`src/rtl/rv32i_instr_encoder_if.sv`:
```
// Request and instruction-memory write bus of the RV32I instruction encoder.
// The master side issues instruction fields and plays the memory.
// The slave side is the encoder itself.
interface rv32i_instr_encoder_if;
    // request side
    logic        in_valid;
    logic        in_ready;
    logic [2:0]  fmt;
    logic [6:0]  opcode;
    logic [4:0]  rd;
    logic [2:0]  funct3;
    logic [4:0]  rs1;
    logic [4:0]  rs2;
    logic [6:0]  funct7;
    logic [31:0] imm;
    // instruction-memory write side
    logic        wr_valid;
    logic        wr_ready;
    logic [31:0] wr_addr;
    logic [31:0] wr_data;
    // status
    logic        done;
    logic        err;
    logic [7:0]  err_count;

    modport master (
        output in_valid, fmt, opcode, rd, funct3, rs1, rs2, funct7, imm, wr_ready,
        input  in_ready, wr_valid, wr_addr, wr_data, done, err, err_count
    );

    modport slave (
        input  in_valid, fmt, opcode, rd, funct3, rs1, rs2, funct7, imm, wr_ready,
        output in_ready, wr_valid, wr_addr, wr_data, done, err, err_count
    );
endinterface

```
`src/rtl/rv32i_instr_encoder.sv`:
```
// RV32I instruction encoder / program loader.
// Assembles a 32-bit instruction word from its fields and a format tag, and
// streams each legal word to instruction memory at sequential word addresses.
// A single output register holds the word in flight. It can be refilled in
// the same cycle that it drains, which gives one word per clock.
module rv32i_instr_encoder #(
    parameter logic [31:0] BASE_ADDR = 32'h0,
    parameter int unsigned DEPTH     = 64
) (
    input  logic                  clk,
    input  logic                  reset,   // synchronous, active low
    input  logic                  clear,   // synchronous restart, keeps err state
    rv32i_instr_encoder_if.slave  bus
);

    // Counters must hold DEPTH itself (up to 2^30).
    localparam int unsigned CW = 31;
    localparam logic [CW-1:0] DEPTH_C = CW'(DEPTH);

    localparam logic [2:0] FMT_R = 3'd0;
    localparam logic [2:0] FMT_I = 3'd1;
    localparam logic [2:0] FMT_S = 3'd2;
    localparam logic [2:0] FMT_B = 3'd3;
    localparam logic [2:0] FMT_U = 3'd4;
    localparam logic [2:0] FMT_J = 3'd5;

    logic          wr_valid_q, wr_valid_d;
    logic [31:0]   wr_addr_q,  wr_addr_d;
    logic [31:0]   wr_data_q,  wr_data_d;
    logic [CW-1:0] issued_q,   issued_d;
    logic [CW-1:0] written_q,  written_d;
    logic          done_q,     done_d;
    logic          err_q,      err_d;
    logic [7:0]    err_cnt_q,  err_cnt_d;

    logic [31:0] enc;
    logic        legal;
    logic        in_ready;
    logic        accept;
    logic        load;
    logic        drain;

    // Field placement for each format; this mirrors what the decoder extracts.
    always_comb begin
        enc = 32'h0;
        unique case (bus.fmt)
            FMT_R: enc = {bus.funct7, bus.rs2, bus.rs1, bus.funct3, bus.rd, bus.opcode};
            FMT_I: enc = {bus.imm[11:0], bus.rs1, bus.funct3, bus.rd, bus.opcode};
            FMT_S: enc = {bus.imm[11:5], bus.rs2, bus.rs1, bus.funct3,
                          bus.imm[4:0], bus.opcode};
            FMT_B: enc = {bus.imm[12], bus.imm[10:5], bus.rs2, bus.rs1, bus.funct3,
                          bus.imm[4:1], bus.imm[11], bus.opcode};
            FMT_U: enc = {bus.imm[31:12], bus.rd, bus.opcode};
            FMT_J: enc = {bus.imm[20], bus.imm[10:1], bus.imm[11], bus.imm[19:12],
                          bus.rd, bus.opcode};
            default: enc = 32'h0;
        endcase
    end

    // Legality: a known format, a 32-bit opcode space (low bits 11), and an
    // immediate that survives the truncation its format applies.
    // A sign-extended field shows up as all-equal upper bits.
    always_comb begin
        legal = (bus.opcode[1:0] == 2'b11);
        unique case (bus.fmt)
            FMT_R: legal = legal;
            FMT_I,
            FMT_S: legal = legal && ((&bus.imm[31:11]) || !(|bus.imm[31:11]));
            FMT_B: legal = legal && !bus.imm[0] &&
                           ((&bus.imm[31:12]) || !(|bus.imm[31:12]));
            FMT_U: legal = legal && (bus.imm[11:0] == 12'h0);
            FMT_J: legal = legal && !bus.imm[0] &&
                           ((&bus.imm[31:20]) || !(|bus.imm[31:20]));
            default: legal = 1'b0;
        endcase
    end

    // Handshakes. The request side is ready whenever the output register is
    // empty or is emptying this cycle, and words remain to be issued.
    assign in_ready = reset && !clear && (issued_q < DEPTH_C) &&
                      (!wr_valid_q || bus.wr_ready);
    assign accept   = bus.in_valid && in_ready;
    assign load     = accept && legal;
    assign drain    = wr_valid_q && bus.wr_ready;

    // Next state: drain the current word, then optionally load a fresh one.
    always_comb begin
        wr_valid_d = wr_valid_q;
        wr_addr_d  = wr_addr_q;
        wr_data_d  = wr_data_q;
        issued_d   = issued_q;
        written_d  = written_q;
        done_d     = done_q;
        err_d      = err_q;
        err_cnt_d  = err_cnt_q;

        if (drain) begin
            wr_valid_d = 1'b0;
            wr_addr_d  = wr_addr_q + 32'd4;   // natural 32-bit wrap
            written_d  = written_q + 1'b1;
            if (written_q + 1'b1 == DEPTH_C)
                done_d = 1'b1;
        end

        if (load) begin
            wr_valid_d = 1'b1;
            wr_data_d  = enc;
            issued_d   = issued_q + 1'b1;
        end

        // Illegal requests are consumed silently apart from the error record.
        if (accept && !legal) begin
            err_d     = 1'b1;
            err_cnt_d = (err_cnt_q == 8'hFF) ? 8'hFF : err_cnt_q + 8'd1;
        end
    end

    // State register: reset clears everything, clear keeps the error record.
    always_ff @(posedge clk) begin
        if (!reset) begin
            wr_valid_q <= 1'b0;
            wr_addr_q  <= BASE_ADDR;
            wr_data_q  <= 32'h0;
            issued_q   <= '0;
            written_q  <= '0;
            done_q     <= 1'b0;
            err_q      <= 1'b0;
            err_cnt_q  <= 8'h0;
        end else if (clear) begin
            wr_valid_q <= 1'b0;
            wr_addr_q  <= BASE_ADDR;
            wr_data_q  <= 32'h0;
            issued_q   <= '0;
            written_q  <= '0;
            done_q     <= 1'b0;
        end else begin
            wr_valid_q <= wr_valid_d;
            wr_addr_q  <= wr_addr_d;
            wr_data_q  <= wr_data_d;
            issued_q   <= issued_d;
            written_q  <= written_d;
            done_q     <= done_d;
            err_q      <= err_d;
            err_cnt_q  <= err_cnt_d;
        end
    end

    assign bus.in_ready  = in_ready;
    assign bus.wr_valid  = wr_valid_q;
    assign bus.wr_addr   = wr_addr_q;
    assign bus.wr_data   = wr_data_q;
    assign bus.done      = done_q;
    assign bus.err       = err_q;
    assign bus.err_count = err_cnt_q;

endmodule

```
`src/flat_wrapper.sv`:
```
// flat-port wrapper written by rule: the top's interface ports become plain ports
module rv32i_instr_encoder_flat 
#(
    parameter logic [31:0] BASE_ADDR = 32'h0,
    parameter int unsigned DEPTH     = 64
)
  (clk, reset, clear, bus_in_valid, bus_fmt, bus_opcode, bus_rd, bus_funct3, bus_rs1, bus_rs2, bus_funct7, bus_imm, bus_wr_ready, bus_in_ready, bus_wr_valid, bus_wr_addr, bus_wr_data, bus_done, bus_err, bus_err_count);
  rv32i_instr_encoder_if bus_i ();
  input  logic clk;
  input  logic reset;
  input  logic clear;
  input wire logic [$bits(bus_i.in_valid)-1:0] bus_in_valid;
  input wire logic [$bits(bus_i.fmt)-1:0] bus_fmt;
  input wire logic [$bits(bus_i.opcode)-1:0] bus_opcode;
  input wire logic [$bits(bus_i.rd)-1:0] bus_rd;
  input wire logic [$bits(bus_i.funct3)-1:0] bus_funct3;
  input wire logic [$bits(bus_i.rs1)-1:0] bus_rs1;
  input wire logic [$bits(bus_i.rs2)-1:0] bus_rs2;
  input wire logic [$bits(bus_i.funct7)-1:0] bus_funct7;
  input wire logic [$bits(bus_i.imm)-1:0] bus_imm;
  input wire logic [$bits(bus_i.wr_ready)-1:0] bus_wr_ready;
  output wire logic [$bits(bus_i.in_ready)-1:0] bus_in_ready;
  output wire logic [$bits(bus_i.wr_valid)-1:0] bus_wr_valid;
  output wire logic [$bits(bus_i.wr_addr)-1:0] bus_wr_addr;
  output wire logic [$bits(bus_i.wr_data)-1:0] bus_wr_data;
  output wire logic [$bits(bus_i.done)-1:0] bus_done;
  output wire logic [$bits(bus_i.err)-1:0] bus_err;
  output wire logic [$bits(bus_i.err_count)-1:0] bus_err_count;
  assign bus_i.in_valid = bus_in_valid;
  assign bus_i.fmt = bus_fmt;
  assign bus_i.opcode = bus_opcode;
  assign bus_i.rd = bus_rd;
  assign bus_i.funct3 = bus_funct3;
  assign bus_i.rs1 = bus_rs1;
  assign bus_i.rs2 = bus_rs2;
  assign bus_i.funct7 = bus_funct7;
  assign bus_i.imm = bus_imm;
  assign bus_i.wr_ready = bus_wr_ready;
  assign bus_in_ready = bus_i.in_ready;
  assign bus_wr_valid = bus_i.wr_valid;
  assign bus_wr_addr = bus_i.wr_addr;
  assign bus_wr_data = bus_i.wr_data;
  assign bus_done = bus_i.done;
  assign bus_err = bus_i.err;
  assign bus_err_count = bus_i.err_count;
  rv32i_instr_encoder #(.BASE_ADDR(BASE_ADDR), .DEPTH(DEPTH)) u_core (.clk(clk), .reset(reset), .clear(clear), .bus(bus_i));
endmodule
```
`config.mk`:
```
export PLATFORM = asap7
export DESIGN_NAME = rv32i_instr_encoder_flat
export DESIGN_NICKNAME = d
export VERILOG_FILES = /design/src/rtl/rv32i_instr_encoder_if.sv /design/src/rtl/rv32i_instr_encoder.sv /design/src/flat_wrapper.sv
export SDC_FILE = /design/constraint.sdc
export NUM_CORES = 1
export LEC_CHECK = 0
export BUFFER_PORTS_ARGS = -buffer_cell BUFx2_ASAP7_75t_R
export CORE_MARGIN = 1
export CORE_UTILIZATION = 50
export CORNER = BC
export DETAILED_ROUTE_END_ITERATION = 8
export PLACE_DENSITY_LB_ADDON = 0.12
export SLEW_MARGIN = 20
export SYNTH_ARGS = -nofsm -noshare
export SYNTH_HDL_FRONTEND = slang
export SYNTH_SLANG_ARGS = --single-unit
export TNS_END_PERCENT = 30
```
`constraint.sdc`:
```
# times in ps, capacitances in fF
create_clock -name clk -period 340 [get_ports clk]
set_input_delay 17 -clock clk [delete_from_list [all_inputs] [get_ports clk]]
set_output_delay 17 -clock clk [all_outputs]
set_load 5 [all_outputs]
```
# Word-level counts from Yosys, hierarchy flattened
# Index checks and enable logic that the tools add are counted.
[op_classes] muxes=5 bitwise=2 n_lt_le_gt_ge=1 n_eq_ne=8 n_addsub=4 reduce_logical=36
[op_table] cell="$pmux W32 S6" count=1
[op_table] cell="$add A31 B1 Y31 const B" count=2
[op_table] cell="$add A32 B3 Y32 const B" count=1
[op_table] cell="$eq A31 B7 Y1 const B" count=1
[op_table] cell="$lt A31 B7 Y1 const B" count=1
[op_table] cell="$reduce_and A21 Y1" count=1
[op_table] cell="$reduce_or A21 Y1" count=1
[op_table] cell="$reduce_and A20 Y1" count=1
[op_table] cell="$reduce_or A20 Y1" count=1
[op_table] cell="$logic_and A1 B1 Y1" count=12
[op_table] cell="$logic_not A12 Y1" count=1
[op_table] cell="$reduce_and A12 Y1" count=1
[op_table] cell="$reduce_or A12 Y1" count=1
[op_table] cell="$add A8 B1 Y8 const B" count=1
[op_table] cell="$eq A8 B8 Y1 const B" count=1
[op_table] cell="$mux W8" count=1
[op_table] cell="$logic_not A1 Y1" count=7
[op_table] cell="$eq A3 B2 Y1 const B" count=2
[op_table] cell="$eq A3 B3 Y1 const B" count=2
[op_table] cell="$pmux W1 S5" count=1
[op_table] cell="$logic_or A1 B1 Y1" count=4
[op_table] cell="$reduce_and A2 Y1" count=2
[op_table] cell="$reduce_or A2 Y1" count=2
[op_table] cell="$eq A3 B1 Y1 const B" count=1
[op_table] cell="other kinds (5)" count=7
[totals] out_inout_bits=76 in_bits=72 reg_bits=137

# Depth between registers and ports, before layout
# Gate-level depths: netlist (run 1).
[depth] ltp_word=8 depth_mapped=9 ltp_nobuf=7

# Worst setup path after synthesis (run 1)
# OpenSTA, ideal clock, no wires.
[synth_timing] path_type="register -> register" start="register u_core.written_q[0]" end="register u_core.written_q[30]" path_stages_with_launch=10 slack_ps=57.3 arrival_ps=267.7 cell_sequence="DFFHQNx1 OR4x1 BUFx2 OR4x1 BUFx3 OR4x2 OR3x1 OR3x1 XOR2x2 AND2x2"
[synth_between] elab_chain_cells=1
[synth_lines] item="start: declaration" line_no="rv32i_instr_encoder.sv:31" rtl="logic [CW-1:0] written_q, written_d;"
[synth_lines] item="start signal: assignment" line_no="rv32i_instr_encoder.sv:141" rtl="written_q <= written_d;"
[synth_lines] item="$add A31 B1 Y31" line_no="rv32i_instr_encoder.sv:100" rtl="written_d = written_q + 1'b1;"
# No other way between the ends.
# A chain may end at the register's enable or synchronous reset.

# Final worst setup path (run 1)
[layout_timing] start="register u_core.wr_addr_q[14], in the netlist u_core.bus.wr_addr[14]" end="register u_core.wr_addr_q[30], in the netlist u_core.bus.wr_addr[30]"
[layout_between] elab_chain_cells=1
[layout_lines] item="start: declaration" line_no="rv32i_instr_encoder.sv:28" rtl="logic [31:0] wr_addr_q, wr_addr_d;"
[layout_lines] item="start signal: assignment" line_no="rv32i_instr_encoder.sv:138" rtl="wr_addr_q <= wr_addr_d;"
[layout_lines] item="$add A32 B3 Y32" line_no="rv32i_instr_encoder.sv:99" rtl="wr_addr_d = wr_addr_q + 32'd4;"
# No other way between the ends.

==> impl_metrics.tcl, run 1 <==
set metrics [dict create \
    status "finished, final reports clean" \
    timing.final.ws_setup_ps 58.0 \
    wire_length_of_the_first_global_routing_pass_um 3320 \
    clkTransAtPathRegs_ps 13 \
    arrival_ps 340 \
    synth-async-reset-ratio 0 \
    synth_cells 776 \
    avgSynthCellArea_sq_um 0.128 \
    clk_latency_ps 62 \
    drc_violations_left 0 \
    cts.sinks 135 \
    timing_hold_violations_final 0 \
    drt-initial-drc-count 285 \
    design.core.area_sq_um 193 \
    synth-simple-area-share 0.292 \
    die_h_um 16.1 \
    timing.fmax_mhz 3550 \
    grt_overflow 0 \
    final_common_cell "BUFx2_ASAP7_75t_R" \
    num_antenna_cells 0 \
    io_pins 148 \
    synth_comb_area_leader "simple AND/OR/NAND/NOR gates" \
    cts_setup_buffers 0 \
    whs_path_cells 3 \
    multi_input_area_sq_um 51.9 \
    vias_in_the_first_global_route 7292 \
    post_layout_min_period_ps 282 \
    regToRegEndpoint "u_core.bus.wr_addr[30]$_SDFFE_PP0P_" \
    worst_ep_required_time_ps 398 \
    startpoint_type "register" \
    drt-pass1-iter-count 4 \
    yosysUniqueCellTypes 38 \
    wl_per_cell_um 1.90 \
    clk_path_buf_depth 2 \
    fin_setup_tns_ps 0 \
    clock_tree_from_tritoncts "built" \
    r2r_cells 7 \
    yosysWarnings 1 \
    cts-root-buf "BUFx4_ASAP7_75t_R" \
    nets 1018 \
    total_power_per_unit_cell_area_nw_per_um2 11200 \
    layout_common_cells "193 x BUFx2_ASAP7_75t_R, 135 x DFFHQNx1_ASAP7_75t_R, 98 x INVx1_ASAP7_75t_R" \
    synth.cell_area_sq_um 99.1 \
    detail_route.vias_per_cell 7.06 \
    routed-wl-m3_um 977 \
    layout-drive-gt1-share 0.410 \
    timing.max_cap.violations 0 \
    maxSlewViolCount 0 \
    ctsHtreeMaxLevel 4 \
    cp-endpoint "u_core.bus.wr_addr[30]$_SDFFE_PP0P_" \
    totalWireLength_um 2020 \
    gp_congestion 0.564 \
    layout.core_utilization 0.618 \
    initial_core_utilization 0.513 \
    worst_clock_skew_ps 3.60 \
    crit-reg2reg-launch "u_core.bus.wr_addr[14]$_SDFFE_PP0P_" \
    total_m4_wirelength_after_detailed_routing_um 218 \
    n_fill_cell 944 \
    regArea_sq_um 39.4 \
    synth-compound-area-share 0.185 \
    timing.final.setup_violations 0 \
    holdCritPathClass "primary input to register" \
    total_leakage_power_nw 76.8 \
    yosys_most_used_dff "DFFHQNx1_ASAP7_75t_R" \
    category_of_the_most_critical_setup_path "register to register" \
    tightestPinTransition_ps 136 \
    ys_ff_latch 135 \
    crit_fanout 8 \
    rsz0062_at_grt "false" \
    number_of_rows_created_at_floorplan 51 \
    crit_start "u_core.bus.wr_addr[14]$_SDFFE_PP0P_" \
    dieWidth_um 16.1 \
    total_die_area_sq_um 259 \
    via_count 7487 \
    worst_setup_slack_post_dpl_ps 55.2 \
    cp-end-kind "register" \
    yosysSeqAreaShare 0.397 \
    synth-adder-area-share 0 \
    irDropWorstVdd_v 0.00438 \
    dp_hpwl_um 1500 \
    xor_xnor_fraction_of_synth_area 0.0456 \
    pin_count_of_the_biggest_net_entering_global_routing 97 \
    groute.usage.overall 0.0950 \
    port_buffers 145 \
    tritoncts.num_buffers 17 \
    layout_overhead_on_the_synthesized_area_pct 20.5 \
    layout_worst_path_cycle_share 0.829 \
    detail_route.wirelength.m2_um 761 \
    worst_slew_margin_rel 0.577 \
    r2r_slack_ps 58 \
    final_antenna_net_count 0 \
]
==> power breakdown <==
group          internal, W  switching, W
combinational    0.0000391     0.0000442
clock             0.000374      0.000284
sequential        0.000600   0.000000680
==> kinds of logic after synthesis <==
group,after synthesis
compound gates,157
flops,135
simple gates,309
other cells,1
buf+inv,146
xor+xnor,28
==> sequential cells by signal, indices dropped and copies added (netlist names) <==
register / cells
u_core.bus.wr_data: 32
u_core.issued_q: 31
u_core.written_q: 31
u_core.bus.wr_addr: 30
u_core.bus.err_count: 8
u_core.bus.done: 1
u_core.bus.err: 1
u_core.bus.wr_valid: 1
==> area by class of cell <==
type	count	area share
clock buffer	21	0.0354
clock inverter	11	0.0171
inverter	99	0.0365
multi-input combinational	494	0.434
sequential	135	0.330
tap	102	0.0249
tie	2	0.000733
timing repair buffer	197	0.121
==> synthesized netlist by cell type (6+ instances only) <==
cell / n / share of area
AND2x2_ASAP7_75t_R: 52 / 0.046
AND3x1_ASAP7_75t_R: 53 / 0.047
AND4x1_ASAP7_75t_R: 19 / 0.020
AO21x1_ASAP7_75t_R: 38 / 0.034
AO221x1_ASAP7_75t_R: 20 / 0.029
AO32x1_ASAP7_75t_R: 6 / 0.0071
BUFx2_ASAP7_75t_R: 44 / 0.032
DFFHQNx1_ASAP7_75t_R: 135 / 0.40
INVx1_ASAP7_75t_R: 98 / 0.043
NAND2x1_ASAP7_75t_R: 33 / 0.029
NOR2x1_ASAP7_75t_R: 33 / 0.029
OA211x2_ASAP7_75t_R: 37 / 0.044
OA21x2_ASAP7_75t_R: 19 / 0.020
OAI21x1_ASAP7_75t_R: 18 / 0.021
OR2x2_ASAP7_75t_R: 17 / 0.015
OR3x1_ASAP7_75t_R: 39 / 0.034
OR4x1_ASAP7_75t_R: 37 / 0.038
OR5x1_ASAP7_75t_R: 8 / 0.0094
XNOR2x2_ASAP7_75t_R: 16 / 0.026
XOR2x2_ASAP7_75t_R: 10 / 0.016
==> through the flow <==
step / total power, W / area (sq um) / hold slack, ps / cells
after floorplan: 0.000668 / 99.2 / 27.0 / 777
after global placement: 0.000693 / 110 / 35.8 / 982
after detailed placement: 0.000694 / 110 / 36.0 / 982
after CTS: 0.00135 / 119 / 0.466 / 1061
after global routing: 0.00137 / 119 / 0.122 / 1061
final: 0.00134 / 119 / 2.59 / 1061
==> metal layers <==
| metal | track usage | part of all wire | vias up |
|---|---|---|---|
| M7 | 0 | 0 | - |
| M6 | 0 | 0 | 0 |
| M5 | 0.0264 | 0.029 | 0 |
| M4 | 0.0420 | 0.11 | 72 |
| M3 | 0.188 | 0.48 | 458 |
| M2 | 0.208 | 0.38 | 3912 |
| M1 | - | - | 3045 |
==> repair_timing <==
action,CTS,global route
resized for setup,0,0
hold buffers,47,0
endpoints found under the hold margin,36,0
==> worst max-delay path: stages, from the launching register on <==
cell and delay, ps:
DFFHQNx1_ASAP7_75t_R 47, OR4x1_ASAP7_75t_R 32, OR4x1_ASAP7_75t_R 27, OR4x2_ASAP7_75t_R 40, OR5x1_ASAP7_75t_R 53, OR5x1_ASAP7_75t_R 43, XNOR2x1_ASAP7_75t_R 19, AND2x4_ASAP7_75t_R 14
==> how the worst min path moves through the flow <==
stage                                      from                                  end
5_1_grt                              bus_imm[5]  u_core.bus.wr_data[25]$_SDFFE_PP0P_
3_3_place_gp   u_core.issued_q[10]$_SDFFE_PP0P_     u_core.issued_q[10]$_SDFFE_PP0P_
4_1_cts                              bus_imm[5]  u_core.bus.wr_data[25]$_SDFFE_PP0P_
3_5_place_dp   u_core.issued_q[10]$_SDFFE_PP0P_     u_core.issued_q[10]$_SDFFE_PP0P_
2_1_floorplan                      bus_wr_ready     u_core.bus.wr_valid$_SDFFE_PP0P_
6_report                             bus_imm[5]  u_core.bus.wr_data[25]$_SDFFE_PP0P_
(Power assumes the default switching activity.)
==> run 2: changes to the inputs <==
--- a/config.mk
+++ b/config.mk
@@ -5,6 +5,7 @@
 export SDC_FILE = /design/constraint.sdc
 export NUM_CORES = 1
 export LEC_CHECK = 0
+export ABC_AREA = 1
 export BUFFER_PORTS_ARGS = -buffer_cell BUFx2_ASAP7_75t_R
 export CORE_MARGIN = 1
 export CORE_UTILIZATION = 50
==> constraint.sdc (replaced) <==
# times in ps, capacitances in fF
create_clock -name clk -period 260 [get_ports clk]
set_input_delay 13 -clock clk [delete_from_list [all_inputs] [get_ports clk]]
set_output_delay 13 -clock clk [all_outputs]
set_load 5 [all_outputs]
==> run 2 against run 1 <==
  * Flip-flop and latch count did not move
  * Core utilization rose by 0.24 points
  * Critical path depth is 4 higher
  * Sequential share of layout area shrank 5.6 points
  * Non-clock buffer count grew 70
  * Largest power group unchanged
==> impl_metrics.tcl, run 2 <==
set metrics [dict create \
    postCtsResizedCells 0 \
    synth_cells 996 \
    cpMaxStageDelayCell "DFFHQNx1_ASAP7_75t_R" \
    swShare 0.229 \
    drt-initial-drc-count 144 \
    totalWireLength_um 2360 \
    ctsHtreeMaxLevel 4 \
    post_synth_main_area_contributors "DFFHQNx1_ASAP7_75t_R 33%, NAND2x1_ASAP7_75t_R 9.0%, NOR2x1_ASAP7_75t_R 9.0%" \
    ys_ff_latch 135 \
    tightestPinTransition_ps 95.9 \
    timing.fmax_mhz 4070 \
    irDropWorstVdd_v 0.00617 \
    combPwrFrac 0.092 \
    n_fill_cell 1299 \
    layout_overhead_on_the_synthesized_area_pct 21.8 \
    yosysMostFrequentCell "INVx1_ASAP7_75t_R" \
    clk_latency_ps 62 \
    routed-wl-m3_um 1150 \
    avgSynthCellArea_sq_um 0.119 \
    detail_route.vias_per_cell 6.57 \
    multi_input_area_sq_um 68.6 \
    crit_fanout 5 \
    drt-pass1-iter-count 4 \
    layout_common_cells "241 x BUFx2_ASAP7_75t_R, 147 x INVx1_ASAP7_75t_R, 135 x DFFHQNx1_ASAP7_75t_R" \
    fin_setup_tns_ps 0 \
    power_frac_clock 0.466 \
    final_common_cell "BUFx2_ASAP7_75t_R" \
    clkTransAtPathRegs_ps 11 \
    io_pins 148 \
    maxSlewViolCount 0 \
    clock_tree_from_tritoncts "built" \
    worst_ep_required_time_ps 311 \
    die_h_um 17.4 \
    design.core.area_sq_um 232 \
    yosys_most_used_dff "DFFHQNx1_ASAP7_75t_R" \
    rsz0062_at_grt "false" \
    timing_hold_violations_final 0 \
    dieWidth_um 17.4 \
    via_count 8996 \
    number_of_rows_created_at_floorplan 56 \
    post_synth_top_area_cell "DFFHQNx1_ASAP7_75t_R" \
    total_leakage_power_nw 91.9 \
    num_antenna_cells 0 \
    total_power_per_unit_cell_area_nw_per_um2 12400 \
    timing.critical_path.slowest_cell_delay_ps 46 \
    layout-drive-gt1-share 0.321 \
    worst_clock_skew_ps 4.64 \
    synth-async-reset-ratio 0 \
    r2r_cells 11 \
    vias_in_the_first_global_route 8591 \
    initial_core_utilization 0.509 \
    seq_power_share 0.442 \
    detail_route.wirelength.m2_um 935 \
    cp-end-kind "register" \
    category_of_the_most_critical_setup_path "register to register" \
    synth_top_area_share 0.333 \
    arrival_ps 296 \
    startpoint_type "register" \
    status "finished, final reports clean" \
    drc_violations_left 0 \
    worst_slew_margin_rel 0.700 \
    largest_register_ffs 32 \
    total_die_area_sq_um 302 \
    timing.critical_path.cells "NOR2x1, NAND2x1, NOR2x1, NAND2x1, NOR2x1, NAND2x1, XOR2x2, NAND2x1, NOR2x1, NAND3x1, AOI21x1" \
    dp_hpwl_um 1800 \
    synth.cell_area_sq_um 118 \
    regArea_sq_um 39.4 \
    timing.final.setup_violations 0 \
    internal_power_w 0.00137 \
    cts.sinks 135 \
    layout_worst_path_cycle_share 0.944 \
    wire_length_of_the_first_global_routing_pass_um 3930 \
    gp_congestion 0.559 \
    tritoncts.num_buffers 17 \
    grt_overflow 0 \
    final_antenna_net_count 0 \
    synth_commonest_cells "148 x INVx1_ASAP7_75t_R, 135 x DFFHQNx1_ASAP7_75t_R, 122 x NAND2x1_ASAP7_75t_R, 122 x NOR2x1_ASAP7_75t_R, 87 x AOI21x1_ASAP7_75t_R" \
    p_sw_w 0.000407 \
    whs_path_cells 4 \
    groute.usage.overall 0.0971 \
    nets 1316 \
    clk_path_buf_depth 2 \
    post_layout_min_period_ps 246 \
    cts-root-buf "BUFx4_ASAP7_75t_R" \
    wl_per_cell_um 1.72 \
    yosysWarnings 1 \
    port_buffers 145 \
    post-layout-total-power_w 0.00178 \
    yosysUniqueCellTypes 33 \
    total_m4_wirelength_after_detailed_routing_um 214 \
    pin_count_of_the_biggest_net_entering_global_routing 37 \
    holdCritPathClass "primary input to register" \
    yosysSeqAreaShare 0.333 \
    timing.max_cap.violations 0 \
]
[run 2: area by class of cell]
type	count	share of cell area
clock buffer	27	0.0333
clock inverter	5	0.00274
inverter	154	0.0479
multi-input combinational	667	0.477
sequential	135	0.274
tap	112	0.0227
tie	2	0.000608
timing repair buffer	267	0.142
[run 2: logic make-up after synthesis]
family                 after synthesis  share of synthesized area
AND/OR/NAND/NOR                    436                      0.357
AO/OA/AOI/OAI                      214                      0.201
buffers and inverters              193                     0.0852
other                                1                   0.000371
XOR/XNOR                            17                     0.0231
flip-flops                         135                      0.333
[run 2: final timing paths]
path | slack (ps) | startpoint | endpoint
worst max-delay path | 14 | u_core.written_q[2]$_SDFFE_PP0P_ | u_core.bus.done$_SDFFE_PP0P_
worst min-delay path | 2 | clear | u_core.written_q[3]$_SDFFE_PP0P_
worst max register to register | 14 | u_core.written_q[2]$_SDFFE_PP0P_ | u_core.bus.done$_SDFFE_PP0P_
worst min register to register | 37 | u_core.bus.wr_addr[16]$_SDFFE_PP0P_ | u_core.bus.wr_addr[16]$_SDFFE_PP0P_
[run 2: per-stage QoR]
stage / instance area, sq um / utilization / setup WS, ps / hold slack [ps] / std cells
6_report: 144 / 0.620 / 14.5 / 1.65 / 1369
5_1_grt: 144 / 0.620 / 4.48 / 0.176 / 1369
4_1_cts: 143 / 0.618 / 7.01 / 0.0494 / 1364
3_5_place_dp: 132 / 0.567 / 7.52 / 27.9 / 1242
3_3_place_gp: 132 / 0.567 / 10.2 / 27.9 / 1242
2_1_floorplan: 118 / - / 1.46 / 13.2 / 997
[run 2: worst max-delay path: cells and delay by family (launching register included)]
kind            cells  cell delay [ps]
compound gates      1                9
flops               1               46
xor+xnor            1               29
simple gates        9              148
[run 2: routing by layer]
metal | GRT usage | vias up | share of wire
M7 | 0 | - | 0
M6 | 0 | 0 | 0
M5 | 0.0192 | 0 | 0.022
M4 | 0.0426 | 83 | 0.091
M3 | 0.196 | 428 | 0.49
M2 | 0.215 | 4743 | 0.40
M1 | - | 3742 | -
[run 2: power groups by stage]
stage	Sequential, W	Combinational (W)	Clock [W]
after floorplan	0.000810	0.0000863	0
after global placement	0.000810	0.000130	0
after detailed placement	0.000810	0.000130	0
after CTS	0.000787	0.000162	0.000838
after global routing	0.000785	0.000171	0.000864
final	0.000786	0.000164	0.000829
[run 2: repair_timing]
item,in CTS,in global routing
setup buffers,0,4
endpoints found under the setup margin,0,1
hold buffers,90,1
endpoints found under the hold margin,44,1
